The PDK used here is ASAP7 with modified .lib files: the timing, capacitance and power values were changed, while the .lef, .gds and wire RC files are unchanged. All results below are for the modified .lib, and differ from what the original PDK gives.

`config.mk`:
```
export PLATFORM = asap7
export DESIGN_NAME = step_clock_gen
export DESIGN_NICKNAME = d
export VERILOG_FILES = /design/src/rtl/step_clock_gen.sv
export SDC_FILE = /design/constraint.sdc
export NUM_CORES = 1
export LEC_CHECK = 0
export ABC_AREA = 1
export BC_NLDM_LIB_FILES = /design/modified/asap7sc7p5t_AO_RVT_FF_nldm_211120.lib /design/modified/asap7sc7p5t_INVBUF_RVT_FF_nldm_220122.lib /design/modified/asap7sc7p5t_OA_RVT_FF_nldm_211120.lib /design/modified/asap7sc7p5t_SIMPLE_RVT_FF_nldm_211120.lib /design/modified/asap7sc7p5t_SEQ_RVT_FF_nldm_220123.lib
export BUFFER_PORTS_ARGS = -buffer_cell BUFx2_ASAP7_75t_R
export CAP_MARGIN = 20
export CORE_ASPECT_RATIO = 0.75
export CORE_MARGIN = 1
export CORE_UTILIZATION = 40
export CORNER = BC
export CTS_BUF_LIST = BUFx8_ASAP7_75t_R
export DETAILED_ROUTE_END_ITERATION = 16
export MAX_ROUTING_LAYER = M5
export SETUP_SLACK_MARGIN = 5.0
export SYNTH_ARGS = -nofsm -noshare
export SYNTH_HDL_FRONTEND = slang
export SYNTH_SLANG_ARGS = --single-unit
```
`constraint.sdc`:
```
# times in ps, capacitances in fF
create_clock -name CLK -period 350 [get_ports CLK]
set_input_delay 35 -clock CLK [delete_from_list [all_inputs] [get_ports CLK]]
set_output_delay 35 -clock CLK [all_outputs]
set_load 2 [all_outputs]
```
`src/rtl/step_clock_gen.sv`:
```
// Push-button to single-step CPU clock: 2-flop synchronisers, debounce FSM,
// free-run divider and a fixed-width high/low pulse generator with a step counter.
module step_clock_gen #(
  parameter int DEBOUNCE_CYCLES = 1_000_000,
  parameter int PULSE_WIDTH     = 4,
  parameter int RUN_DIV         = 50_000_000,
  parameter int COUNT_W         = 16
) (
  input  logic               CLK,
  input  logic               Reset,
  input  logic               button,
  input  logic               run_mode,
  output logic               CLK_CPU,
  output logic               step_pulse,
  output logic               btn_level,
  output logic               busy,
  output logic [COUNT_W-1:0] step_count
);

  localparam int DW  = $clog2(DEBOUNCE_CYCLES + 1);
  localparam int RW  = $clog2(RUN_DIV + 1);
  localparam int PCW = $clog2(2 * PULSE_WIDTH + 1);

  localparam logic [DW-1:0]      D_LAST    = DW'(DEBOUNCE_CYCLES - 1);
  localparam logic [DW-1:0]      D_ONE     = DW'(1);
  localparam logic [RW-1:0]      R_LAST    = RW'(RUN_DIV - 1);
  localparam logic [RW-1:0]      R_ONE     = RW'(1);
  localparam logic [PCW-1:0]     P_LAST    = PCW'(2 * PULSE_WIDTH - 1);
  localparam logic [PCW-1:0]     P_HI_LAST = PCW'(PULSE_WIDTH - 1);
  localparam logic [PCW-1:0]     P_ONE     = PCW'(1);
  localparam logic [COUNT_W-1:0] C_ONE     = COUNT_W'(1);

  typedef enum logic [1:0] {IDLE, PRESS_WAIT, PRESSED, RELEASE_WAIT} deb_state_t;

  logic [1:0] raw_in;
  logic [1:0] meta_reg;
  logic [1:0] sync_reg;
  logic       btn_s;
  logic       run_s;

  deb_state_t state_reg, state_next;
  logic [DW-1:0] dcnt_reg, dcnt_next;
  logic          btn_req;

  logic [RW-1:0] rcnt_reg;
  logic          run_req;
  logic          step_req;

  logic               busy_reg;
  logic [PCW-1:0]     pcnt_reg;
  logic               clk_cpu_reg;
  logic               step_pulse_reg;
  logic [COUNT_W-1:0] step_count_reg;

  assign raw_in = {run_mode, button};
  assign btn_s  = sync_reg[0];
  assign run_s  = sync_reg[1];

  always_ff @(posedge CLK or negedge Reset) begin
    if (!Reset) begin
      meta_reg <= '0;
      sync_reg <= '0;
    end else begin
      meta_reg <= raw_in;
      sync_reg <= meta_reg;
    end
  end

  always_ff @(posedge CLK or negedge Reset) begin
    if (!Reset) begin
      state_reg <= IDLE;
      dcnt_reg  <= '0;
    end else begin
      state_reg <= state_next;
      dcnt_reg  <= dcnt_next;
    end
  end

  // A completed press only requests a step in single-step mode.
  always_comb begin
    state_next = state_reg;
    dcnt_next  = dcnt_reg;
    btn_req    = 1'b0;
    case (state_reg)
      IDLE: begin
        if (btn_s) begin
          state_next = PRESS_WAIT;
          dcnt_next  = '0;
        end
      end
      PRESS_WAIT: begin
        if (!btn_s) begin
          state_next = IDLE;
          dcnt_next  = '0;
        end else if (dcnt_reg == D_LAST) begin
          state_next = PRESSED;
          dcnt_next  = '0;
          btn_req    = !run_s;
        end else begin
          dcnt_next = dcnt_reg + D_ONE;
        end
      end
      PRESSED: begin
        if (!btn_s) begin
          state_next = RELEASE_WAIT;
          dcnt_next  = '0;
        end
      end
      RELEASE_WAIT: begin
        if (btn_s) begin
          state_next = PRESSED;
          dcnt_next  = '0;
        end else if (dcnt_reg == D_LAST) begin
          state_next = IDLE;
          dcnt_next  = '0;
        end else begin
          dcnt_next = dcnt_reg + D_ONE;
        end
      end
      default: begin
        state_next = IDLE;
        dcnt_next  = '0;
      end
    endcase
  end

  assign run_req  = run_s && (rcnt_reg == R_LAST);
  assign step_req = btn_req || run_req;

  always_ff @(posedge CLK or negedge Reset) begin
    if (!Reset) begin
      rcnt_reg <= '0;
    end else if (!run_s || run_req) begin
      rcnt_reg <= '0;
    end else begin
      rcnt_reg <= rcnt_reg + R_ONE;
    end
  end

  // Requests landing inside an active high+low window are dropped, not queued.
  always_ff @(posedge CLK or negedge Reset) begin
    if (!Reset) begin
      busy_reg       <= 1'b0;
      pcnt_reg       <= '0;
      clk_cpu_reg    <= 1'b0;
      step_pulse_reg <= 1'b0;
      step_count_reg <= '0;
    end else if (step_req && !busy_reg) begin
      busy_reg       <= 1'b1;
      pcnt_reg       <= '0;
      clk_cpu_reg    <= 1'b1;
      step_pulse_reg <= 1'b1;
      step_count_reg <= step_count_reg + C_ONE;
    end else begin
      step_pulse_reg <= 1'b0;
      if (busy_reg) begin
        if (pcnt_reg == P_LAST) begin
          busy_reg    <= 1'b0;
          pcnt_reg    <= '0;
          clk_cpu_reg <= 1'b0;
        end else begin
          pcnt_reg    <= pcnt_reg + P_ONE;
          clk_cpu_reg <= (pcnt_reg < P_HI_LAST);
        end
      end
    end
  end

  assign CLK_CPU    = clk_cpu_reg;
  assign step_pulse = step_pulse_reg;
  assign btn_level  = (state_reg == PRESSED);
  assign busy       = busy_reg;
  assign step_count = step_count_reg;

endmodule
```
`asap7_excerpts/config.mk`:
```
# Some lines of asap7/config.mk
# The design's config.mk overrides what is set with ?=.
export DONT_USE_CELLS          = *x1p*_ASAP7* *xp*_ASAP7*
export DONT_USE_CELLS          += SDF* ICG*
export IO_PLACER_H             ?= M4
export IO_PLACER_V             ?= M5
export MIN_ROUTING_LAYER       ?= M2
export MIN_CLK_ROUTING_LAYER   ?= M4
export MAX_ROUTING_LAYER       ?= M7
```
`asap7_excerpts/tech.lef`:
```
# Some lines of asap7/lef/asap7_tech_1x_201209.lef
LAYER M2
  TYPE ROUTING ;
  DIRECTION HORIZONTAL ;
  WIDTH 0.018 ;
  PITCH 0.045 0.036 ;
END M2
LAYER M3
  TYPE ROUTING ;
  DIRECTION VERTICAL ;
  PITCH 0.036 ;
  WIDTH 0.018 ;
END M3
LAYER M4
  TYPE ROUTING ;
  DIRECTION HORIZONTAL ;
  PITCH 0.048 ;
  WIDTH 0.024 ;
END M4
LAYER M5
  TYPE ROUTING ;
  DIRECTION VERTICAL ;
  PITCH 0.048 ;
  WIDTH 0.024 ;
END M5
LAYER M6
  TYPE ROUTING ;
  DIRECTION HORIZONTAL ;
  PITCH 0.064 ;
  WIDTH 0.032 ;
END M6
LAYER M7
  TYPE ROUTING ;
  DIRECTION VERTICAL ;
  PITCH 0.064 ;
  WIDTH 0.032 ;
  TYPE ROUTING ;
  DIRECTION VERTICAL ;
END M7
# Some lines of asap7/lef/asap7sc7p5t_28_R_1x_220121a.lef
SITE asap7sc7p5t
  CLASS CORE ;
  SIZE 0.054 BY 0.270 ;
END asap7sc7p5t
```
`asap7_excerpts/setRC.tcl`:
```
# Some lines of asap7/setRC.tcl
# kohm/um and fF/um, for estimates until the routed wires are extracted.
set_layer_rc -layer M2 -resistance 4.62311E-02 -capacitance 1.84542E-01
set_layer_rc -layer M3 -resistance 3.63251E-02 -capacitance 1.53955E-01
set_layer_rc -layer M4 -resistance 2.03083E-02 -capacitance 1.89434E-01
set_layer_rc -layer M5 -resistance 1.93005E-02 -capacitance 1.71593E-01
set_layer_rc -layer M6 -resistance 1.18619E-02 -capacitance 1.76146E-01
set_layer_rc -layer M7 -resistance 1.25311E-02 -capacitance 1.47030E-01
set_wire_rc -signal -resistance 3.23151E-02 -capacitance 1.73323E-01
set_wire_rc -clock -resistance 5.13971E-02 -capacitance 1.44549E-01
```
`asap7_excerpts/modified/cells.lib`:
```
/* modified .lib: these are not the original PDK's values */
/* An excerpt, not the whole library; the values are the modified ones that the flow read. Cells:
   for some kinds of gate, the type with the most total area after synthesis of run 1. Some cells of
   the worst setup path after layout of run 1 are included. Some of that path's arcs have their
   delay table, with only the index points near the path's slews and loads. Further tables are
   examples, with their first few index points only. All files have the units and conditions of the
   first. Everything else is left out. */
/* /design/modified/asap7sc7p5t_AO_RVT_FF_nldm_211120.lib (modified) */
library (asap7sc7p5t_AO_RVT_FF_nldm_211120) {
  delay_model : table_lookup;
  capacitive_load_unit (1,ff);
  leakage_power_unit : "1pW";
  time_unit : "1ps";
  voltage_unit : "1V";
  nom_voltage : 0.77;
  lu_table_template (delay_template_7x7_x1) {
    variable_1 : input_net_transition;
    variable_2 : total_output_net_capacitance;
  }
  cell (AOI21x1_ASAP7_75t_R) {
    area : 0.11664;
    leakage_power () {
      value : 52.5152;
    }
    pin (Y) {
      direction : output;
      function : "(!A1 * !B) + (!A2 * !B)";
      timing () {
        related_pin : "A1";
        timing_sense : negative_unate;
        timing_type : combinational;
        cell_rise (delay_template_7x7_x1) {
          index_1 ("5, 10");
          index_2 ("0.36, 0.72");
          values ( \
            "3.34216, 3.92245", \
            "3.86868, 4.51378" \
          );
        }
      }
    }
    pin (A1) {
      direction : input;
      capacitance : 0.830659;
      rise_capacitance : 0.819598;
      fall_capacitance : 0.830659;
    }
    pin (A2) {
      direction : input;
      capacitance : 0.730146;
      rise_capacitance : 0.729523;
      fall_capacitance : 0.730146;
    }
    pin (B) {
      direction : input;
      capacitance : 0.831885;
      rise_capacitance : 0.831885;
      fall_capacitance : 0.830217;
    }
  }
}
/* /design/modified/asap7sc7p5t_INVBUF_RVT_FF_nldm_220122.lib (modified) */
library (asap7sc7p5t_INVBUF_RVT_FF_nldm_211120) {
  lu_table_template (delay_template_7x7_x1) {
    variable_1 : input_net_transition;
    variable_2 : total_output_net_capacitance;
  }
  power_lut_template (power_template_7x7_x1) {
    variable_1 : input_transition_time;
    variable_2 : total_output_net_capacitance;
  }
  cell (BUFx6f_ASAP7_75t_R) {
    area : 0.1458;
    leakage_power () {
      value : 297.46;
    }
    pin (Y) {
      direction : output;
      function : "A";
      timing () {
        related_pin : "A";
        timing_sense : positive_unate;
        timing_type : combinational;
        cell_rise (delay_template_7x7_x1) {
          index_1 ("5, 10, 20");
          index_2 ("2.88, 5.76, 11.52");
          values ( \
            "6.81956, 7.85576, 9.64764", \
            "7.78067, 8.81163, 10.588", \
            "9.32714, 10.3701, 12.1541" \
          );
        }
      }
    }
    pin (A) {
      direction : input;
      capacitance : 1.25317;
      rise_capacitance : 1.25317;
      fall_capacitance : 1.24984;
    }
  }
  cell (INVx1_ASAP7_75t_R) {
    area : 0.04374;
    leakage_power () {
      value : 28.0499;
    }
    pin (Y) {
      direction : output;
      function : "!A";
      timing () {
        related_pin : "A";
        timing_sense : negative_unate;
        timing_type : combinational;
        cell_rise (delay_template_7x7_x1) {
          index_1 ("5, 10, 20, 40");
          index_2 ("0.72, 1.44, 2.88");
          values ( \
            "4.11845, 5.68443, 8.75088", \
            "5.29046, 7.01793, 10.0706", \
            "6.94907, 9.24368, 12.8594", \
            "9.26608, 12.309, 17.1526" \
          );
        }
      }
      internal_power () {
        related_pin : "A";
        rise_power (power_template_7x7_x1) {
          index_1 ("5, 10, 20");
          index_2 ("0.72, 1.44, 2.88");
          values ( \
            "0.0936684, 0.0964698, 0.0987684", \
            "0.0901866, 0.0918726, 0.093579", \
            "0.0914028, 0.0920616, 0.0926112" \
          );
        }
      }
    }
    pin (A) {
      direction : input;
      capacitance : 0.581159;
      rise_capacitance : 0.581126;
      fall_capacitance : 0.581159;
    }
  }
}
/* /design/modified/asap7sc7p5t_OA_RVT_FF_nldm_211120.lib (modified) */
library (asap7sc7p5t_OA_RVT_FF_nldm_211120) {
  lu_table_template (delay_template_7x7_x1) {
    variable_1 : input_net_transition;
    variable_2 : total_output_net_capacitance;
  }
  cell (OA21x2_ASAP7_75t_R) {
    area : 0.10206;
    leakage_power () {
      value : 91.1626;
    }
    pin (Y) {
      direction : output;
      function : "(A1 * B) + (A2 * B)";
      timing () {
        related_pin : "A1";
        timing_sense : positive_unate;
        timing_type : combinational;
        cell_rise (delay_template_7x7_x1) {
          index_1 ("5, 10, 20");
          index_2 ("1.44, 2.88, 5.76");
          values ( \
            "13.7287, 15.95, 19.7548", \
            "15.0115, 17.2333, 21.0352", \
            "17.471, 19.6699, 23.4641" \
          );
        }
      }
    }
    pin (A1) {
      direction : input;
      capacitance : 0.451401;
      rise_capacitance : 0.445388;
      fall_capacitance : 0.451401;
    }
    pin (A2) {
      direction : input;
      capacitance : 0.473398;
      rise_capacitance : 0.473398;
      fall_capacitance : 0.473347;
    }
    pin (B) {
      direction : input;
      capacitance : 0.464514;
      rise_capacitance : 0.464514;
      fall_capacitance : 0.459354;
    }
  }
}
/* /design/modified/asap7sc7p5t_SIMPLE_RVT_FF_nldm_211120.lib (modified) */
library (asap7sc7p5t_SIMPLE_RVT_FF_nldm_250407) {
  lu_table_template (delay_template_7x7) {
    variable_1 : input_net_transition;
    variable_2 : total_output_net_capacitance;
  }
  power_lut_template (power_template_7x7) {
    variable_1 : input_transition_time;
    variable_2 : total_output_net_capacitance;
  }
  cell (AND2x2_ASAP7_75t_R) {
    area : 0.08748;
    cell_leakage_power : 89.5617;
    leakage_power () {
      value : 89.5617;
    }
    pin (Y) {
      direction : output;
      function : "(A * B)";
      timing () {
        related_pin : "A";
        timing_sense : positive_unate;
        timing_type : combinational;
        cell_rise (delay_template_7x7) {
          index_1 ("5, 10, 20");
          index_2 ("1.44, 2.88");
          values ( \
            "13.6336, 15.9681", \
            "14.5436, 16.8759", \
            "16.1677, 18.5123" \
          );
        }
      }
    }
    pin (A) {
      direction : input;
      capacitance : 0.41849;
      rise_capacitance : 0.41849;
      fall_capacitance : 0.410135;
    }
    pin (B) {
      direction : input;
      capacitance : 0.426988;
      rise_capacitance : 0.426343;
      fall_capacitance : 0.426988;
    }
  }
  cell (NAND2x1_ASAP7_75t_R) {
    area : 0.08748;
    cell_leakage_power : 61.3392;
    leakage_power () {
      value : 61.3392;
    }
    pin (Y) {
      direction : output;
      function : "(!A) + (!B)";
      timing () {
        related_pin : "B";
        timing_sense : negative_unate;
        timing_type : combinational;
        cell_rise (delay_template_7x7) {
          index_1 ("5, 10");
          index_2 ("0.72, 1.44, 2.88");
          values ( \
            "5.54435, 7.39776, 10.9267", \
            "6.94544, 8.82559, 12.3623" \
          );
        }
      }
    }
    pin (A) {
      direction : input;
      capacitance : 0.873974;
      rise_capacitance : 0.873974;
      fall_capacitance : 0.846701;
    }
    pin (B) {
      direction : input;
      capacitance : 0.875246;
      rise_capacitance : 0.873941;
      fall_capacitance : 0.875246;
    }
  }
  cell (NOR2x1_ASAP7_75t_R) {
    area : 0.08748;
    cell_leakage_power : 40.8269;
    leakage_power () {
      value : 40.8269;
    }
    pin (Y) {
      direction : output;
      function : "(!A * !B)";
      timing () {
        related_pin : "B";
        timing_sense : negative_unate;
        timing_type : combinational;
        cell_fall (delay_template_7x7) {
          index_1 ("5, 10, 20");
          index_2 ("0.72, 1.44, 2.88");
          values ( \
            "3.05523, 4.02163, 5.86233", \
            "3.75968, 4.80833, 6.66698", \
            "4.66945, 6.05605, 8.27346" \
          );
        }
      }
      internal_power () {
        related_pin : "B";
        rise_power (power_template_7x7) {
          index_1 ("5, 10");
          index_2 ("0.72, 1.44, 2.88");
          values ( \
            "0.541983, 0.554508, 0.564582", \
            "0.528057, 0.538444, 0.552133" \
          );
        }
      }
    }
    pin (A) {
      direction : input;
      capacitance : 0.827974;
      rise_capacitance : 0.80009;
      fall_capacitance : 0.827974;
    }
    pin (B) {
      direction : input;
      capacitance : 0.839184;
      rise_capacitance : 0.839184;
      fall_capacitance : 0.837695;
    }
  }
  cell (NOR3x1_ASAP7_75t_R) {
    area : 0.16038;
    pin (Y) {
      direction : output;
      function : "(!A * !B * !C)";
      timing () {
        related_pin : "A";
        timing_sense : negative_unate;
        timing_type : combinational;
        cell_fall (delay_template_7x7) {
          index_1 ("10, 20, 40");
          index_2 ("0.72, 1.44, 2.88");
          values ( \
            "4.28256, 5.28936, 7.19459", \
            "5.28295, 6.6224, 8.80457", \
            "6.6586, 8.38481, 11.2167" \
          );
        }
      }
    }
    pin (A) {
      direction : input;
      capacitance : 1.09077;
      rise_capacitance : 1.09077;
      fall_capacitance : 1.0872;
    }
    pin (B) {
      direction : input;
      capacitance : 1.06133;
      rise_capacitance : 1.02389;
      fall_capacitance : 1.06133;
    }
    pin (C) {
      direction : input;
      capacitance : 1.03147;
      rise_capacitance : 0.989953;
      fall_capacitance : 1.03147;
    }
  }
  cell (NOR3x2_ASAP7_75t_R) {
    area : 0.2916;
    pin (Y) {
      direction : output;
      function : "(!A * !B * !C)";
      timing () {
        related_pin : "A";
        timing_sense : negative_unate;
        timing_type : combinational;
        cell_fall (delay_template_7x7) {
          index_1 ("5, 10, 20");
          index_2 ("1.44, 2.88, 5.76");
          values ( \
            "3.64301, 4.65564, 6.55356", \
            "4.40539, 5.42248, 7.34177", \
            "5.43213, 6.77054, 8.95393" \
          );
        }
      }
    }
    pin (A) {
      direction : input;
      capacitance : 2.20436;
      rise_capacitance : 2.20436;
      fall_capacitance : 2.19636;
    }
    pin (B) {
      direction : input;
      capacitance : 2.15493;
      rise_capacitance : 2.07958;
      fall_capacitance : 2.15493;
    }
    pin (C) {
      direction : input;
      capacitance : 2.00023;
      rise_capacitance : 1.91894;
      fall_capacitance : 2.00023;
    }
  }
  cell (OR4x1_ASAP7_75t_R) {
    area : 0.10206;
    cell_leakage_power : 60.0953;
    leakage_power () {
      value : 60.0953;
    }
    pin (Y) {
      direction : output;
      function : "(A) + (B) + (C) + (D)";
      timing () {
        related_pin : "A";
        timing_sense : positive_unate;
        timing_type : combinational;
        cell_rise (delay_template_7x7) {
          index_1 ("5, 10, 20");
          index_2 ("0.72, 1.44, 2.88");
          values ( \
            "7.45113, 8.98959, 11.8749", \
            "8.51577, 10.0561, 12.9498", \
            "9.98334, 11.5544, 14.4727" \
          );
        }
      }
    }
    pin (A) {
      direction : input;
      capacitance : 0.558391;
      rise_capacitance : 0.558391;
      fall_capacitance : 0.557073;
    }
    pin (B) {
      direction : input;
      capacitance : 0.521598;
      rise_capacitance : 0.511822;
      fall_capacitance : 0.521598;
    }
    pin (C) {
      direction : input;
      capacitance : 0.520484;
      rise_capacitance : 0.509716;
      fall_capacitance : 0.520484;
    }
    pin (D) {
      direction : input;
      capacitance : 0.535877;
      rise_capacitance : 0.52417;
      fall_capacitance : 0.535877;
    }
  }
  cell (TIEHIx1_ASAP7_75t_R) {
    area : 0.04374;
    cell_leakage_power : 1.06376;
    leakage_power () {
      value : 1.06376;
    }
    pin (H) {
      direction : output;
      function : "1";
    }
  }
  cell (XOR2x2_ASAP7_75t_R) {
    area : 0.16038;
    cell_leakage_power : 148.257;
    leakage_power () {
      value : 148.257;
    }
    pin (Y) {
      direction : output;
      function : "(A * !B) + (!A * B)";
      timing () {
        related_pin : "A";
        timing_sense : non_unate;
        timing_type : combinational;
        cell_rise (delay_template_7x7) {
          index_1 ("5, 10, 20");
          index_2 ("1.44, 2.88");
          values ( \
            "19.9503, 22.183", \
            "21.2175, 23.4539", \
            "23.4215, 25.6597" \
          );
        }
      }
    }
    pin (A) {
      direction : input;
      capacitance : 0.91616;
      rise_capacitance : 0.845221;
      fall_capacitance : 0.91616;
    }
    pin (B) {
      direction : input;
      capacitance : 0.995201;
      rise_capacitance : 0.995201;
      fall_capacitance : 0.989184;
    }
  }
}
/* /design/modified/asap7sc7p5t_SEQ_RVT_FF_nldm_220123.lib (modified) */
library (asap7sc7p5t_SEQ_RVT_FF_nldm_220123) {
  lu_table_template (delay_template_7x7) {
    variable_1 : input_net_transition;
    variable_2 : total_output_net_capacitance;
  }
  power_lut_template (passive_power_template_7x1) {
    variable_1 : input_transition_time;
  }
  cell (DFFASRHQNx1_ASAP7_75t_R) {
    area : 0.37908;
    leakage_power () {
      value : 183.044;
    }
    pin (QN) {
      direction : output;
      function : "IQN";
      timing () {
        related_pin : "CLK";
        timing_sense : non_unate;
        timing_type : rising_edge;
        cell_fall (delay_template_7x7) {
          index_1 ("5, 10");
          index_2 ("2.88, 5.76, 11.52");
          values ( \
            "37.8728, 45.6758, 58.2598", \
            "39.1185, 46.9192, 59.5027" \
          );
        }
      }
    }
    pin (CLK) {
      direction : input;
      capacitance : 0.432711;
      rise_capacitance : 0.432711;
      fall_capacitance : 0.432544;
      internal_power () {
        when : "(!D * !RESETN * !SETN * !QN)";
        rise_power (passive_power_template_7x1) {
          index_1 ("5, 10, 20");
          values ( \
            "0.31443, 0.30988, 0.305474" \
          );
        }
      }
    }
    pin (D) {
      direction : input;
      capacitance : 0.536149;
      rise_capacitance : 0.536149;
      fall_capacitance : 0.533639;
    }
    pin (RESETN) {
      direction : input;
      capacitance : 0.690502;
      rise_capacitance : 0.690502;
      fall_capacitance : 0.688261;
    }
    pin (SETN) {
      direction : input;
      capacitance : 1.00144;
      rise_capacitance : 0.999415;
      fall_capacitance : 1.00144;
    }
    ff (IQN,IQNN) {
      clear : "!SETN";
      clocked_on : "CLK";
      next_state : "!D";
      preset : "!RESETN";
    }
  }
}
```
(results with the modified .lib)
=== Word-level counts from Yosys, hierarchy flattened ===
Cells that the tools add are included.

* Order comparisons: 1
* Equality and inequality tests: 10
* Reductions and logical operators: 10
* Muxes and demuxes: 27
* $add $sub $neg: 4

{| class="wikitable"
|+ Operators with widths
! cell !! count
|-
| $mux W20 || 5
|-
| $pmux W20 S4 || 1
|-
| $add A26 B1 Y26 const B || 1
|-
| $eq A26 B26 Y1 const B || 1
|-
| $mux W26 || 1
|-
| $add A20 B1 Y20 const B || 1
|-
| $eq A20 B20 Y1 const B || 1
|-
| $add A16 B1 Y16 const B || 1
|-
| $mux W2 || 6
|-
| $mux W4 || 3
|-
| $mux W1 || 10
|-
| $pmux W2 S4 || 1
|-
| $ne A3 B3 Y1 const B || 2
|-
| $add A4 B1 Y4 const B || 1
|-
| $eq A2 B2 Y1 const B || 2
|-
| $eq A4 B3 Y1 const B || 1
|-
| $lt A4 B2 Y1 const B || 1
|-
| $ne A2 B2 Y1 const B || 2
|-
| $reduce_and A4 Y1 || 1
|-
| $eq A2 B1 Y1 const B || 1
|-
| $logic_and A1 B1 Y1 || 2
|-
| $logic_not A1 Y1 || 2
|-
| $logic_not A2 Y1 || 1
|-
| $logic_or A1 B1 Y1 || 2
|-
| other kinds (2) || 2
|}

* Logic and storage cells: 62
* Bits of input ports: 4
* Output and inout bits: 20
* Flip-flop bits (word level): 75

=== Longest topological paths before layout ===
Gate-level depths: netlist of run 1.

* Depth after elaboration: 7
* Mapped depth: 12
* Mapped depth without buffers: 12

=== Worst setup path before layout of run 1 ===
No wires, ideal clock.

* Path kind: reg2reg
* Start: register rcnt_reg[18]
* End: register step_count_reg[5], in the netlist step_count[5]
* Arrival time: 116.6 ps
* Setup slack: 221.8 ps
* Library setup time: 11.6 ps
* Data required time: 338.4 ps
* Period minus slack after synthesis: 128.2 ps
* Stages on the path, launching flop included: 13
* Buffers on the path: 1
* Cell sequence: DFFASRHQNx1 -> INVx1 -> NOR2x1 -> NAND2x1 -> NOR3x1 -> INVx1 -> NOR3x2 -> NOR2x2 -> NOR2x2 -> BUFx6f -> NOR2x1 -> NOR2x1 -> INVx3

* Cells in the longest elaborated chain, start to end: 4

{| class="wikitable"
|+ RTL lines
! element !! RTL line !! source
|-
| start, declared || 45 || <nowiki>logic [RW-1:0] rcnt_reg;</nowiki>
|-
| start signal, assigned || 136 || <nowiki>rcnt_reg <= rcnt_reg + R_ONE;</nowiki>
|-
| $eq A26 B26 Y1 || 127 || <nowiki>assign run_req = run_s && (rcnt_reg == R_LAST);</nowiki>
|-
| $logic_and A1 B1 Y1 || 127 ||
|-
| $logic_or A1 B1 Y1 || 128 || <nowiki>assign step_req = btn_req || run_req;</nowiki>
|-
| $logic_and A1 B1 Y1 || 148 || <nowiki>end else if (step_req && !busy_reg) begin</nowiki>
|-
| end signal, assigned || 153 || <nowiki>step_count_reg <= step_count_reg + C_ONE;</nowiki>
|-
| end, declared || 53 || <nowiki>logic [COUNT_W-1:0] step_count_reg;</nowiki>
|}

Every way passes these cells.
A chain may end at the register's enable or synchronous reset.

=== Worst setup path after layout of run 1 ===
* Start: register rcnt_reg[18]
* End: register step_count_reg[15], in the netlist step_count[15]

The elaborated chain is that of the path after synthesis.

=== Use of the excerpt's cells after synthesis of run 1 ===
{| class="wikitable"
|+ Instances and area
! cell type !! count !! area of all instances (µm²)
|-
| DFFASRHQNx1 || 75 || 28.431
|-
| NOR2x1 || 156 || 13.647
|-
| NOR3x1 || 46 || 7.377
|-
| INVx1 || 111 || 4.855
|-
| XOR2x2 || 27 || 4.330
|-
| NAND2x1 || 37 || 3.237
|-
| AOI21x1 || 22 || 2.566
|-
| NOR3x2 || 3 || 0.875
|-
| BUFx6f || 5 || 0.729
|-
| AND2x2 || 6 || 0.525
|-
| OA21x2 || 4 || 0.408
|-
| OR4x1 || 2 || 0.204
|-
| TIEHIx1 || 1 || 0.044
|-
| other types (18) || 87 || 9.404
|-
| all cells || 582 || 76.632
|}

=== Slew, load and delay along the final worst setup path of run 1 ===
Loads are pin plus wire capacitance. Wire resistance can move a delay away from a plain table lookup.

* Path kind: reg2reg
* Launch clock arrival: 24.0 ps

{| class="wikitable"
|+ Arc by arc
! cell type !! pins !! edges !! input wire delay (ps) !! input transition (ps) !! load capacitance (fF) !! cell delay (ps)
|-
| DFFASRHQNx1 || CLK -> QN || rise -> fall || 0.0 || 7.2 || 4.60 || 42.8
|-
| INVx1 || A -> Y || fall -> rise || 0.6 || 30.4 || 1.97 || 12.3
|-
| NOR2x1 || B -> Y || rise -> fall || 0.1 || 15.6 || 0.97 || 4.7
|-
| NAND2x1 || B -> Y || fall -> rise || 0.1 || 6.0 || 1.31 || 7.3
|-
| NOR3x1 || A -> Y || rise -> fall || 0.2 || 11.5 || 0.59 || 4.2
|-
| INVx1 || A -> Y || fall -> rise || 0.0 || 7.7 || 2.25 || 8.0
|-
| NOR3x2 || A -> Y || rise -> fall || 0.1 || 12.6 || 3.53 || 6.1
|-
| NOR2x2 || A -> Y || fall -> rise || 0.5 || 10.0 || 21.48 || 13.1
|-
| NOR2x2 || B -> Y || rise -> fall || 7.2 || 44.5 || 14.73 || 17.0
|-
| NOR2x1 || B -> Y || fall -> rise || 2.6 || 30.6 || 0.89 || 5.9
|-
| NOR2x1 || A -> Y || rise -> fall || 0.1 || 7.5 || 0.72 || 4.1
|-
| INVx1 || A -> Y || fall -> rise || 0.0 || 4.3 || 0.68 || 3.9
|}

* Arrival time: 164.9 ps
* Data required time: 362.6 ps
* Setup slack: 197.7 ps

(results with the modified .lib)
==> results.txt, run 1 <==
The chip height is 14.0 µm. The first-iteration detailed-routing DRC count is 74. The worst register-to-register path ends at step_count[15].

The floorplan die area came out at 252 µm². The worst setup path is of the reg -> reg kind. The number of inserted filler cells in the final layout came out at 960. In the layout the commonest cells are NOR2x1_ASAP7_75t_R (156), INVx1_ASAP7_75t_R (113), DFFASRHQNx1_ASAP7_75t_R (75), TIEHIx1_ASAP7_75t_R (75), NOR3x1_ASAP7_75t_R (46). The initial utilization of the core area, before any placement, comes to 40.5%. Walking the worst path, the cells encountered are INVx1 -> NOR2x1 -> NAND2x1 -> NOR3x1 -> INVx1 -> NOR3x2 -> NOR2x2 -> NOR2x2 -> NOR2x1 -> NOR2x1 -> INVx1. The post-cts repair resize count is 0. The wire length on M4 came out at 53 µm. The number of I/O port buffers came out at 23. The first detailed-routing pass took 3 iterations. The CTS clock-pin slew for the worst setup and hold paths came out at 7 ps. The final total negative setup slack came out at 0 ps. For this run the aggregate overflow at the end of global routing stands at 0. The post-CTS setup buffer count is 0. The core region is 189 µm².

The adder-cell share of the synthesized area came out at 0%. The global-route wire length before repair came out at 2000 µm. The number of warnings issued by yosys came out at 1. The latest clock arrival within the worst-skew pair is 25 ps. The run finished with clean final reports. The power density of the placed cells came out at 5210 nW/µm². In this run the remaining antenna-violating nets after routing total 0.

The M3 wire length came out at 546 µm. The peak supply drop came out at 0.00226 V. The die span in x is 18.0 µm.

The total number of vias is 4,521. The post-synthesis sequential element count came out at 75. For flop-to-flop paths, the worst setup slack is 198 ps. The non-filler instance count after layout came out at 768. The DRC violation count after routing came out at 0. The I/O pin total came out at 24. TritonCTS built the clock tree. Buffers inserted during clock tree synthesis total 9. Relative to the synthesized area, the layout overhead comes to 10.9%. The path with the worst hold slack has its endpoint at meta_reg[0].

In the post-route analysis, the smallest setup slack over all paths is 198 ps. The tool flagged a number of max-cap violations equal to 0. The area fraction in and, or, nand and nor cells after synthesis is 37.5%. The count of inserted antenna diode cells came out at 0. The post-layout utilization of the core came out at 44.9%.

The number of different library cells used by synthesis comes to 31. The register with the most flip-flops in the layout has 26 of them. The startpoint of the worst-slack reg-to-reg timing path is rcnt_reg[18]. Dividing the detail-routed wire length by the instance count gives 1.52 µm. The routed length on M2 came out at 543 µm. The maximum level of the CTS H-tree is 3. After synthesis the cells add up to 76.6 µm². For the worst setup path, the data arrival time is 165 ps.

Setup repair after global routing left no endpoint under its margin. The synthesized netlist devotes 5.86% of its cell area to XOR and XNOR gates. The number of cells traversed by the worst register-to-register path came out at 11. Counting every instance in the synthesized netlist gives 582. The final RePlAce weighted congestion came out at 0.563. The share of the synthesized area in compound gates (AO/OA/AOI/OAI) is 9.28%. The hold path depth came out at 1. For this design the static power due to leakage is 34.1 nW.

In this run, placement finished with an instance count of 751. The sink count of the clock tree came out at 75. The worst hold path begins at button. The library cell used most frequently in the layout, excluding fill and tap cells, is NOR2x1_ASAP7_75t_R. The via density per instance is 5.89. The layout cell share with drive strength beyond 1 is 16.8%. The maximum clock frequency is 6570 MHz. The count of final hold-check violations came out at 0. The share of the yosys chip area belonging to registers came out at 37.1%. The final period utilization came out at 43.5%. Setup violations remaining at the end of the flow were counted as 0. The synthesized area divided by synthesized cell count came out at 0.132 µm².

The data required time of the critical path came out at 363 ps. The synthesized design spends more area on one cell type than any other, namely DFFASRHQNx1_ASAP7_75t_R. The cell with the largest stage delay on the worst path is DFFASRHQNx1_ASAP7_75t_R. The actual transition at the worst max-transition pin came out at 70.7 ps. Between clock sinks in the finished design, the worst skew comes to 2.09 ps. The net count reported at finish is 679. For this run, the slowest stage of the critical path takes 43 ps. The uppermost metal layer occupied by signal nets is M5. The clock passes through at most 2 buffers. The power after layout is 0.443 mW.

Hold repair after CTS inserted 0 buffers. Headroom to the max-slew limit came out at 77.9%. The maximum number of pins on one net before global-route repair is 76. Along the worst path, the maximum fanout reaches 16. The worst hold path belongs to the class in -> reg. The number of max-slew violations in the final report is 0. The clock period minus final worst setup slack is 152 ps. By area, the combinational part of the netlist is dominated by simple AND/OR/NAND/NOR gates. The top-area cell type share of the netlist area is 37.1%. The number of rows in the core area is 44. In this run the clock root is driven by a BUFx8_ASAP7_75t_R. The via count of the first global-routing pass is 4,319.

By area the synthesized netlist is led by DFFASRHQNx1_ASAP7_75t_R (37%), NOR2x1_ASAP7_75t_R (18%), NOR3x1_ASAP7_75t_R (9.6%). The setup slack after placement came out at 199 ps. The wire length after detailed routing came out at 1170 µm.

The worst setup path is launched from a register. The HPWL after detailed placement came out at 850 µm. The type of destination of the critical path is a register. The global-route usage over all layers came out at 7.79%.
==> cells in the mapped netlist, drive strengths merged <==
cell / count
TIEHI: 1
BUF: 16
NAND3: 2
AND4: 1
DFFASRHQN: 75
OA21: 4
OAI21: 2
OA211: 1
AOI21: 22
NOR2: 164
INV: 131
NOR3: 49
XOR2: 27
AOI211: 7
AO21: 11
AOI22: 11
XNOR2: 1
OR4: 2
OR2: 2
AND3: 6
NAND2: 41
AND2: 6
==> layout make-up <==
cell class	instances	area, µm²	area share [%]
multi-input cells	359	40.3	47.5
flip-flops and latches	75	28.4	33.5
inverters	131	6.23	7.33
tie cells	75	3.28	3.86
well taps	88	2.57	3.02
repair buffers	24	2.00	2.35
clock buffers	10	1.75	2.06
clock inverters	6	0.394	0.463
==> worst max path at each step <==
stage                            start              to  depth (start not counted)
final                     rcnt_reg[18]  step_count[15]                         11
after global routing      rcnt_reg[18]  step_count[15]                         11
after detailed placement  rcnt_reg[18]   step_count[9]                         11
after floorplan           rcnt_reg[18]   step_count[5]                         12
after CTS                 rcnt_reg[18]  step_count[15]                         11
after global placement    rcnt_reg[18]  step_count[15]                         11
==> routing by layer <==
metal  GRT usage (%)  vias up
M5              1.30        0
M7                 -        -
M3              11.3      109
M2              14.7     2541
M6                 -        0
M4              2.04       22
M1                 -     1849
==> power by group <==
| part | internal, mW | total, mW | switching (mW) |
|---|---|---|---|
| combinational | 0.0147 | 0.0665 | 0.0517 |
| clock | 0.0704 | 0.180 | 0.109 |
| sequential | 0.187 | 0.197 | 0.0102 |
==> cell families (layout without fill, tap and decap cells) <==
| kind of cell | after synthesis | in the layout |
|---|---|---|
| AO/OA/AOI/OAI | 58 | 58 |
| AND/OR/NAND/NOR | 273 | 273 |
| buffers and inverters | 147 | 171 |
| XOR/XNOR | 28 | 28 |
| flip-flops | 75 | 75 |
| other | 1 | 75 |
==> worst max-delay path, delay by kind of cell (launching register included) <==
kind	cells	cell delay, ps
simple gates	8	62
flops	1	43
buf+inv	3	24
==> metrics by stage <==
step	instance area, µm²	hold WS, ps
2_1_floorplan	79.9	21.3
3_3_place_gp	82.5	25.1
3_5_place_dp	82.5	24.8
4_1_cts	84.7	7.50
5_1_grt	85.0	7.13
6_report	85.0	8.48
(Power assumes the default switching activity.)
==> inputs of run 2 (changes only) <==
- clock period: 350 -> 147 ps (I/O delays scaled with it)
(results with the modified .lib)
==> results.txt, run 2 (synthesis results as in run 1) <==
The worst min-delay path startpoint is button (unchanged). Run status: finished clean (unchanged). The M3 wire length came to 570 µm (was 546 µm). Commonest cells after routing, fill and taps aside: NOR2x1_ASAP7_75t_R (156), INVx1_ASAP7_75t_R (111), DFFASRHQNx1_ASAP7_75t_R (75), TIEHIx1_ASAP7_75t_R (75), NOR3x1_ASAP7_75t_R (46) (was NOR2x1_ASAP7_75t_R (156), INVx1_ASAP7_75t_R (113), DFFASRHQNx1_ASAP7_75t_R (75), TIEHIx1_ASAP7_75t_R (75), NOR3x1_ASAP7_75t_R (46)). The layout cell share with drive strength beyond 1 came out at 19.8% (was 16.8%). The hold path depth came to 3 (was 1).

The post-route standard cell area excluding fillers is 87.0 µm² (was 85.0 µm²). The number of max-slew violations in the final report came out at 0 (unchanged). The net count reported at finish came to 702 (was 679).

The data required time of the critical path is 160 ps (was 363 ps). The chip height is 14.0 µm (unchanged). The maximum number of pins on one net before global-route repair is 36 (was 76). The non-filler instance count after layout is 791 (was 768). The CTS tree is done (unchanged). The final total negative setup slack is 0 ps (unchanged). The effective utilization at floorplan came to 40.5% (unchanged). The number of I/O port buffers was 23 (unchanged). The number of cells traversed by the worst register-to-register path is 8 (was 11).

The clock root buffer is BUFx8_ASAP7_75t_R (unchanged). The power density of the placed cells came to 12,500 nW/µm² (was 5210 nW/µm²). The cell with the largest stage delay on the worst path is DFFASRHQNx1_ASAP7_75t_R (unchanged).

Cells along the critical path: NOR2x2 -> NAND2x2 -> NOR3x2 -> INVx4 -> NOR3x2 -> OR2x2 -> BUFx3 -> AOI211x1 (was INVx1 -> NOR2x1 -> NAND2x1 -> NOR3x1 -> INVx1 -> NOR3x2 -> NOR2x2 -> NOR2x2 -> NOR2x1 -> NOR2x1 -> INVx1). The post-cts repair resize count came out at 0 (unchanged). The count of inserted antenna diode cells is 0 (unchanged). The actual transition at the worst max-transition pin came out at 75.4 ps (was 70.7 ps).

The global-route usage over all layers came to 8.22% (was 7.79%). The hold-critical path endpoint is meta_reg[0] (unchanged). The count of final hold-check violations is 0 (unchanged). The number of flip-flops under the largest register name came out at 26 (unchanged).

The floorplan die area came out at 252 µm² (unchanged). The number of inserted filler cells in the final layout is 986 (was 960). The number of search-and-repair iterations in the first detailed-routing pass came out at 4 (was 3). The DRC violation count after routing came out at 0 (unchanged). The final setup violation count was 0 (unchanged). The global-route wire length before repair came out at 2090 µm (was 2000 µm).

The worst relative slew slack is 76.4% (was 77.9%). The max-cap violation count is 0 (unchanged). The number of placed instances with taps included came out at 769 (was 751). The destination of the worst register-to-register timing path is rcnt_reg[3] (was step_count[15]).

The total number of vias is 4,670 (was 4,521). The wire length on M4 came out at 65 µm (was 53 µm). The remaining antenna violation count after routing is 0 (unchanged). The HPWL after detailed placement came out at 930 µm (was 850 µm). The wire length after detailed routing came out at 1220 µm (was 1170 µm). The highest net fanout along the worst path is 17 (was 16). The cell that appears most often on the critical path is NOR3x2_ASAP7_75t_R. The core outline area is 189 µm² (unchanged). The aggregate global routing overflow came out at 0 (unchanged). RSZ-0062 raised after global routing: false (unchanged). The clock period minus final worst setup slack is 135 ps (was 152 ps).

The number of rows in the core area came to 44 (unchanged). The final period utilization is 91.8% (was 43.5%). The type of the worst setup path is reg -> reg (unchanged).

The buffer levels on the longest clock path is 2 (unchanged). The reported leakage power came to 36.5 nW (was 34.1 nW). The CTS clock-pin slew for the worst setup and hold paths is 8 ps (was 7 ps). The most common cell after layout, fill and taps aside is NOR2x1_ASAP7_75t_R (unchanged). The sink count of the clock tree is 75 (unchanged). The slack of the worst reg-to-reg path came out at 12 ps (was 198 ps). The relative area change from synthesis to final layout is 13.5% (was 10.9%). The final-layout worst hold slack came out at 1.33 ps (was 8.48 ps).

The first-iteration detailed-routing DRC count came to 58 (was 74). The latest clock arrival within the worst-skew pair came out at 26 ps (was 25 ps). The final worst clock skew was 3.62 ps (was 2.09 ps). The die span in x is 18.0 µm (unchanged). The kind of start point of the critical path is a register (unchanged). The I/O pin total came out at 24 (unchanged). The clock buffer count from CTS is 9 (unchanged). The routed length per instance was 1.54 µm (was 1.52 µm).

The maximum level of the CTS H-tree is 3 (unchanged). The worst stage delay on the critical path came to 39 ps (was 43 ps). The peak supply drop came out at 0.00544 V (was 0.00226 V). The via count of the first global-routing pass is 4,395 (was 4,319). The routed length on M2 came to 559 µm (was 543 µm).

The startpoint of the worst-slack reg-to-reg timing path is rcnt_reg[0] (was rcnt_reg[18]). The via density per instance was 5.90 (was 5.89). The maximum clock frequency is 7410 MHz (was 6570 MHz). The cell area after placement came out at 84.2 µm² (was 82.5 µm²). The final RePlAce weighted congestion is 0.610 (was 0.563). The type of destination of the critical path was a register (unchanged).

The arrival time reported for the critical path endpoint is 148 ps (was 165 ps). The type of the worst min-delay path is in -> reg (unchanged).
[run 2: cell types whose count changed in the layout (fill, tap and decap cells not counted), sizes merged]
cell | before | now
CKINVDC | 0 | 1
BUF | 34 | 56
[run 2: power breakdown]
part           switching (mW)  total [mW]  internal, mW
logic                   0.128       0.170        0.0424
registers              0.0241       0.467         0.443
clock network           0.291       0.452         0.161
total                   0.443        1.09         0.646
[run 2: timing repair]
action,4_1_cts,5_1_grt
endpoints found under the setup margin,0,1
hold buffers,5,0
setup buffers,0,1
hold endpoints to repair,10,0
[run 2: cell type report]
| type | count | area, µm² | share of cell area (%) |
|---|---|---|---|
| multi-input combinational | 359 | 40.3 | 46.4 |
| sequential | 75 | 28.4 | 32.7 |
| inverter | 131 | 6.23 | 7.15 |
| timing repair buffer | 47 | 3.76 | 4.32 |
| tie | 75 | 3.28 | 3.77 |
| tap | 88 | 2.57 | 2.95 |
| clock buffer | 9 | 1.57 | 1.81 |
| clock inverter | 7 | 0.831 | 0.955 |
[run 2: critical path: cells and delay by family (launching register included)]
kind,cells,cell delay (ps)
simple gates,5,50
flops,1,39
buf+inv,2,21
compound gates,1,8
[run 2: per-stage QoR]
| step | util (%) | setup slack, ps | total power, mW |
|---|---|---|---|
| 3_5_place_dp | 44.5 | 13.7 | 0.645 |
| 2_1_floorplan | - | 18.8 | 0.614 |
| 5_1_grt | 46.0 | 5.03 | 1.14 |
| 4_1_cts | 45.9 | 12.1 | 1.11 |
| 3_3_place_gp | 44.5 | 17.6 | 0.642 |
| 6_report | 46.0 | 12.1 | 1.09 |
[run 2: how the worst max path moves through the flow]
stage | startpoint | endpoint | slack, ps
2_1_floorplan | rcnt_reg[18] | step_count[5] | 19
3_3_place_gp | rcnt_reg[0] | rcnt_reg[3] | 18
3_5_place_dp | rcnt_reg[0] | rcnt_reg[3] | 14
4_1_cts | rcnt_reg[0] | rcnt_reg[24] | 12
5_1_grt | rcnt_reg[0] | rcnt_reg[3] | 5
6_report | rcnt_reg[0] | rcnt_reg[3] | 12
[run 2: routing by layer]
layer | global-route usage (%) | share of wire [%]
M5 | 1.53 | 1.8
M4 | 1.98 | 5.3
M6 | - | 0
M7 | - | 0
M3 | 11.6 | 47
M2 | 15.9 | 46
==> inputs of run 3 (changes only) <==
- CORE_ASPECT_RATIO: 0.75 -> unset
- CTS_BUF_LIST: BUFx8_ASAP7_75t_R -> BUFx16f_ASAP7_75t_R
(results with the modified .lib)
==> results.txt, run 3 (synthesis results as in run 1) <==
The part of the power in registers came out at 37.6% (was 42.9%). The number of rows in the core area is 50 (was 44). The global-route wire length before repair is 2100 µm (was 2090 µm). The post-CTS setup buffer count came to 0 (unchanged). The remaining antenna violation count after routing came out at 0 (unchanged). The die span in x is 15.8 µm (was 18.0 µm). The aggregate global routing overflow is 0 (unchanged). The clock period minus final worst setup slack is 137 ps (was 135 ps). The number of buffers added to fix hold violations after cts is 4 (was 5). The number of flip-flops under the largest register name is 26 (unchanged).

The post-cts repair resize count came out at 0 (unchanged). The final worst clock skew is 2.59 ps (was 3.62 ps). The routed length per instance came out at 1.55 µm (was 1.54 µm).

The layout cell share with drive strength beyond 1 was 19.1% (was 19.8%). The buffer levels on the longest clock path is 2 (unchanged). The type of destination of the critical path is a register (unchanged). The reported leakage power was 37.7 nW (was 36.5 nW). The setup slack after placement is 16.9 ps (was 13.7 ps).

The slack of the worst reg-to-reg path was 10 ps (was 12 ps). The number of search-and-repair iterations in the first detailed-routing pass is 4 (unchanged). The global-route usage over all layers is 8.43% (was 8.22%). The chip height came to 15.8 µm (was 14.0 µm). The final period utilization came out at 93.4% (was 91.8%).

The HPWL after detailed placement was 903 µm (was 930 µm). The I/O pin total is 24 (unchanged). The maximum clock frequency is 7280 MHz (was 7410 MHz). The number of I/O port buffers came out at 23 (unchanged). The effective utilization at floorplan was 41.2% (was 40.5%). The final setup violation count came out at 0 (unchanged). The post-route standard cell area excluding fillers was 87.9 µm² (was 87.0 µm²). The kind of start point of the critical path was a register (unchanged). The highest net fanout along the worst path came out at 25 (was 17).

The via density per instance is 5.75 (was 5.90). The destination of the worst register-to-register timing path is rcnt_reg[15] (was rcnt_reg[3]). The cell area after placement is 84.3 µm² (was 84.2 µm²).

The arrival time reported for the critical path endpoint is 147 ps (was 148 ps). The via count of the first global-routing pass came to 4,477 (was 4,395). The sink count of the clock tree came to 75 (unchanged). Commonest cells after routing, fill and taps aside: NOR2x1_ASAP7_75t_R (156), INVx1_ASAP7_75t_R (112), DFFASRHQNx1_ASAP7_75t_R (75), TIEHIx1_ASAP7_75t_R (75), NOR3x1_ASAP7_75t_R (46) (was NOR2x1_ASAP7_75t_R (156), INVx1_ASAP7_75t_R (111), DFFASRHQNx1_ASAP7_75t_R (75), TIEHIx1_ASAP7_75t_R (75), NOR3x1_ASAP7_75t_R (46)). The data required time of the critical path came out at 157 ps (was 160 ps). The peak supply drop came out at 0.00789 V (was 0.00544 V). The latest clock arrival within the worst-skew pair is 23 ps (was 26 ps). The switching component of the power was 0.467 mW (was 0.443 mW). The DRC violation count after routing came out at 0 (unchanged). The number of cells traversed by the worst register-to-register path is 8 (unchanged). The maximum level of the CTS H-tree came to 3 (unchanged). The cell internal power dissipation came out at 0.782 mW (was 0.646 mW). The CTS tree is done (unchanged). RSZ-0062 raised after global routing: false (unchanged).

The final total negative setup slack is 0 ps (unchanged). The portion of total power attributed to combinational logic came out at 13.5% (was 15.6%). The final RePlAce weighted congestion came out at 0.604 (was 0.610). The relative area change from synthesis to final layout was 14.7% (was 13.5%). The switching share of power came out at 37.4% (was 40.6%). The wire length after detailed routing came out at 1240 µm (was 1220 µm). The count of final hold-check violations is 0 (unchanged). The worst relative slew slack came out at 75.9% (was 76.4%). The actual transition at the worst max-transition pin is 77.1 ps (was 75.4 ps). The most common cell after layout, fill and taps aside was NOR2x1_ASAP7_75t_R (unchanged). The max-cap violation count came out at 0 (unchanged). The type of the worst setup path is reg -> reg (unchanged).

The clock buffer count from CTS is 9 (unchanged). The clock root buffer is BUFx16f_ASAP7_75t_R (was BUFx8_ASAP7_75t_R). The minimum setup slack in the final design is 9.65 ps (was 12.1 ps). The type of the worst min-delay path is in -> async (was in -> reg). The count of inserted antenna diode cells was 0 (unchanged). The power density of the placed cells is 14,200 nW/µm² (was 12,500 nW/µm²). The net count reported at finish came out at 697 (was 702). The floorplan die area is 251 µm² (was 252 µm²). The total number of vias came to 4,590 (was 4,670).

The core outline area is 186 µm² (was 189 µm²). The maximum number of pins on one net before global-route repair came out at 39 (was 36). The power after layout came out at 1.25 mW (was 1.09 mW). Run status: finished clean (unchanged). The startpoint of the worst-slack reg-to-reg timing path is rcnt_reg[0] (unchanged). The first-iteration detailed-routing DRC count is 74 (was 58). The number of max-slew violations in the final report is 0 (unchanged). The part of the power in the clock network came out at 48.9% (was 41.5%). The CTS clock-pin slew for the worst setup and hold paths is 6 ps (was 8 ps).
[run 3: metrics by stage]
step / util (%) / instances / hold WS [ps]
after global routing: 47.3 / 798 / 1.51
final: 47.3 / 798 / 1.09
after floorplan: - / 656 / 1.01
after global placement: 45.3 / 778 / 13.2
after detailed placement: 45.3 / 778 / 13.3
after CTS: 47.3 / 798 / 1.33
[run 3: area by class of cell]
type / count / area, µm²
Clock buffer: 9 / 2.89
Clock inverter: 7 / 0.452
Fill cell: 1001 / 98.0
Inverter: 131 / 6.23
Multi-Input combinational cell: 359 / 40.3
Sequential cell: 75 / 28.4
Tap cell: 100 / 2.92
Tie cell: 75 / 3.28
Timing Repair Buffer: 42 / 3.40
[run 3: critical path, stage by stage, from the launching register on]
cell and delay [ps]:
DFFASRHQNx1_ASAP7_75t_R 38, NOR2x2_ASAP7_75t_R 9, NAND2x2_ASAP7_75t_R 15, NOR3x2_ASAP7_75t_R 8, INVx4_ASAP7_75t_R 6, NOR3x2_ASAP7_75t_R 6, OR2x2_ASAP7_75t_R 13, BUFx6f_ASAP7_75t_R 10
AOI211x1_ASAP7_75t_R 8
[run 3: worst max path at each step]
| stage | startpoint | end | slack [ps] | cells after the start |
|---|---|---|---|---|
| floorplan | rcnt_reg[18] | step_count[5] | 19 | 12 |
| global route | rcnt_reg[0] | rcnt_reg[12] | 8 | 8 |
| detailed placement | rcnt_reg[0] | rcnt_reg[20] | 17 | 7 |
| CTS | dcnt_reg[0] | dcnt_reg[17] | 15 | 10 |
| finish | rcnt_reg[0] | rcnt_reg[15] | 10 | 8 |
| global placement | rcnt_reg[0] | rcnt_reg[15] | 19 | 8 |
[run 3: per-layer routing]
layer | share of wire, % | routed length, µm | up-vias | GRT usage (%)
M1 | - | - | 1885 | -
M2 | 43 | 535 | 2589 | 15.2
M3 | 50 | 617 | 97 | 13.0
M4 | 4.7 | 58 | 19 | 1.35
M5 | 2.0 | 25 | 0 | 1.98
M6 | 0 | 0 | 0 | -
M7 | 0 | 0 | - | -
[run 3: power by group through the flow]
stage / clock, mW / combinational [mW] / sequential, mW
4_1_cts: 0.624 / 0.170 / 0.470
2_1_floorplan: 0 / 0.142 / 0.472
3_3_place_gp: 0 / 0.167 / 0.474
5_1_grt: 0.648 / 0.182 / 0.471
6_report: 0.611 / 0.168 / 0.470
3_5_place_dp: 0 / 0.169 / 0.474
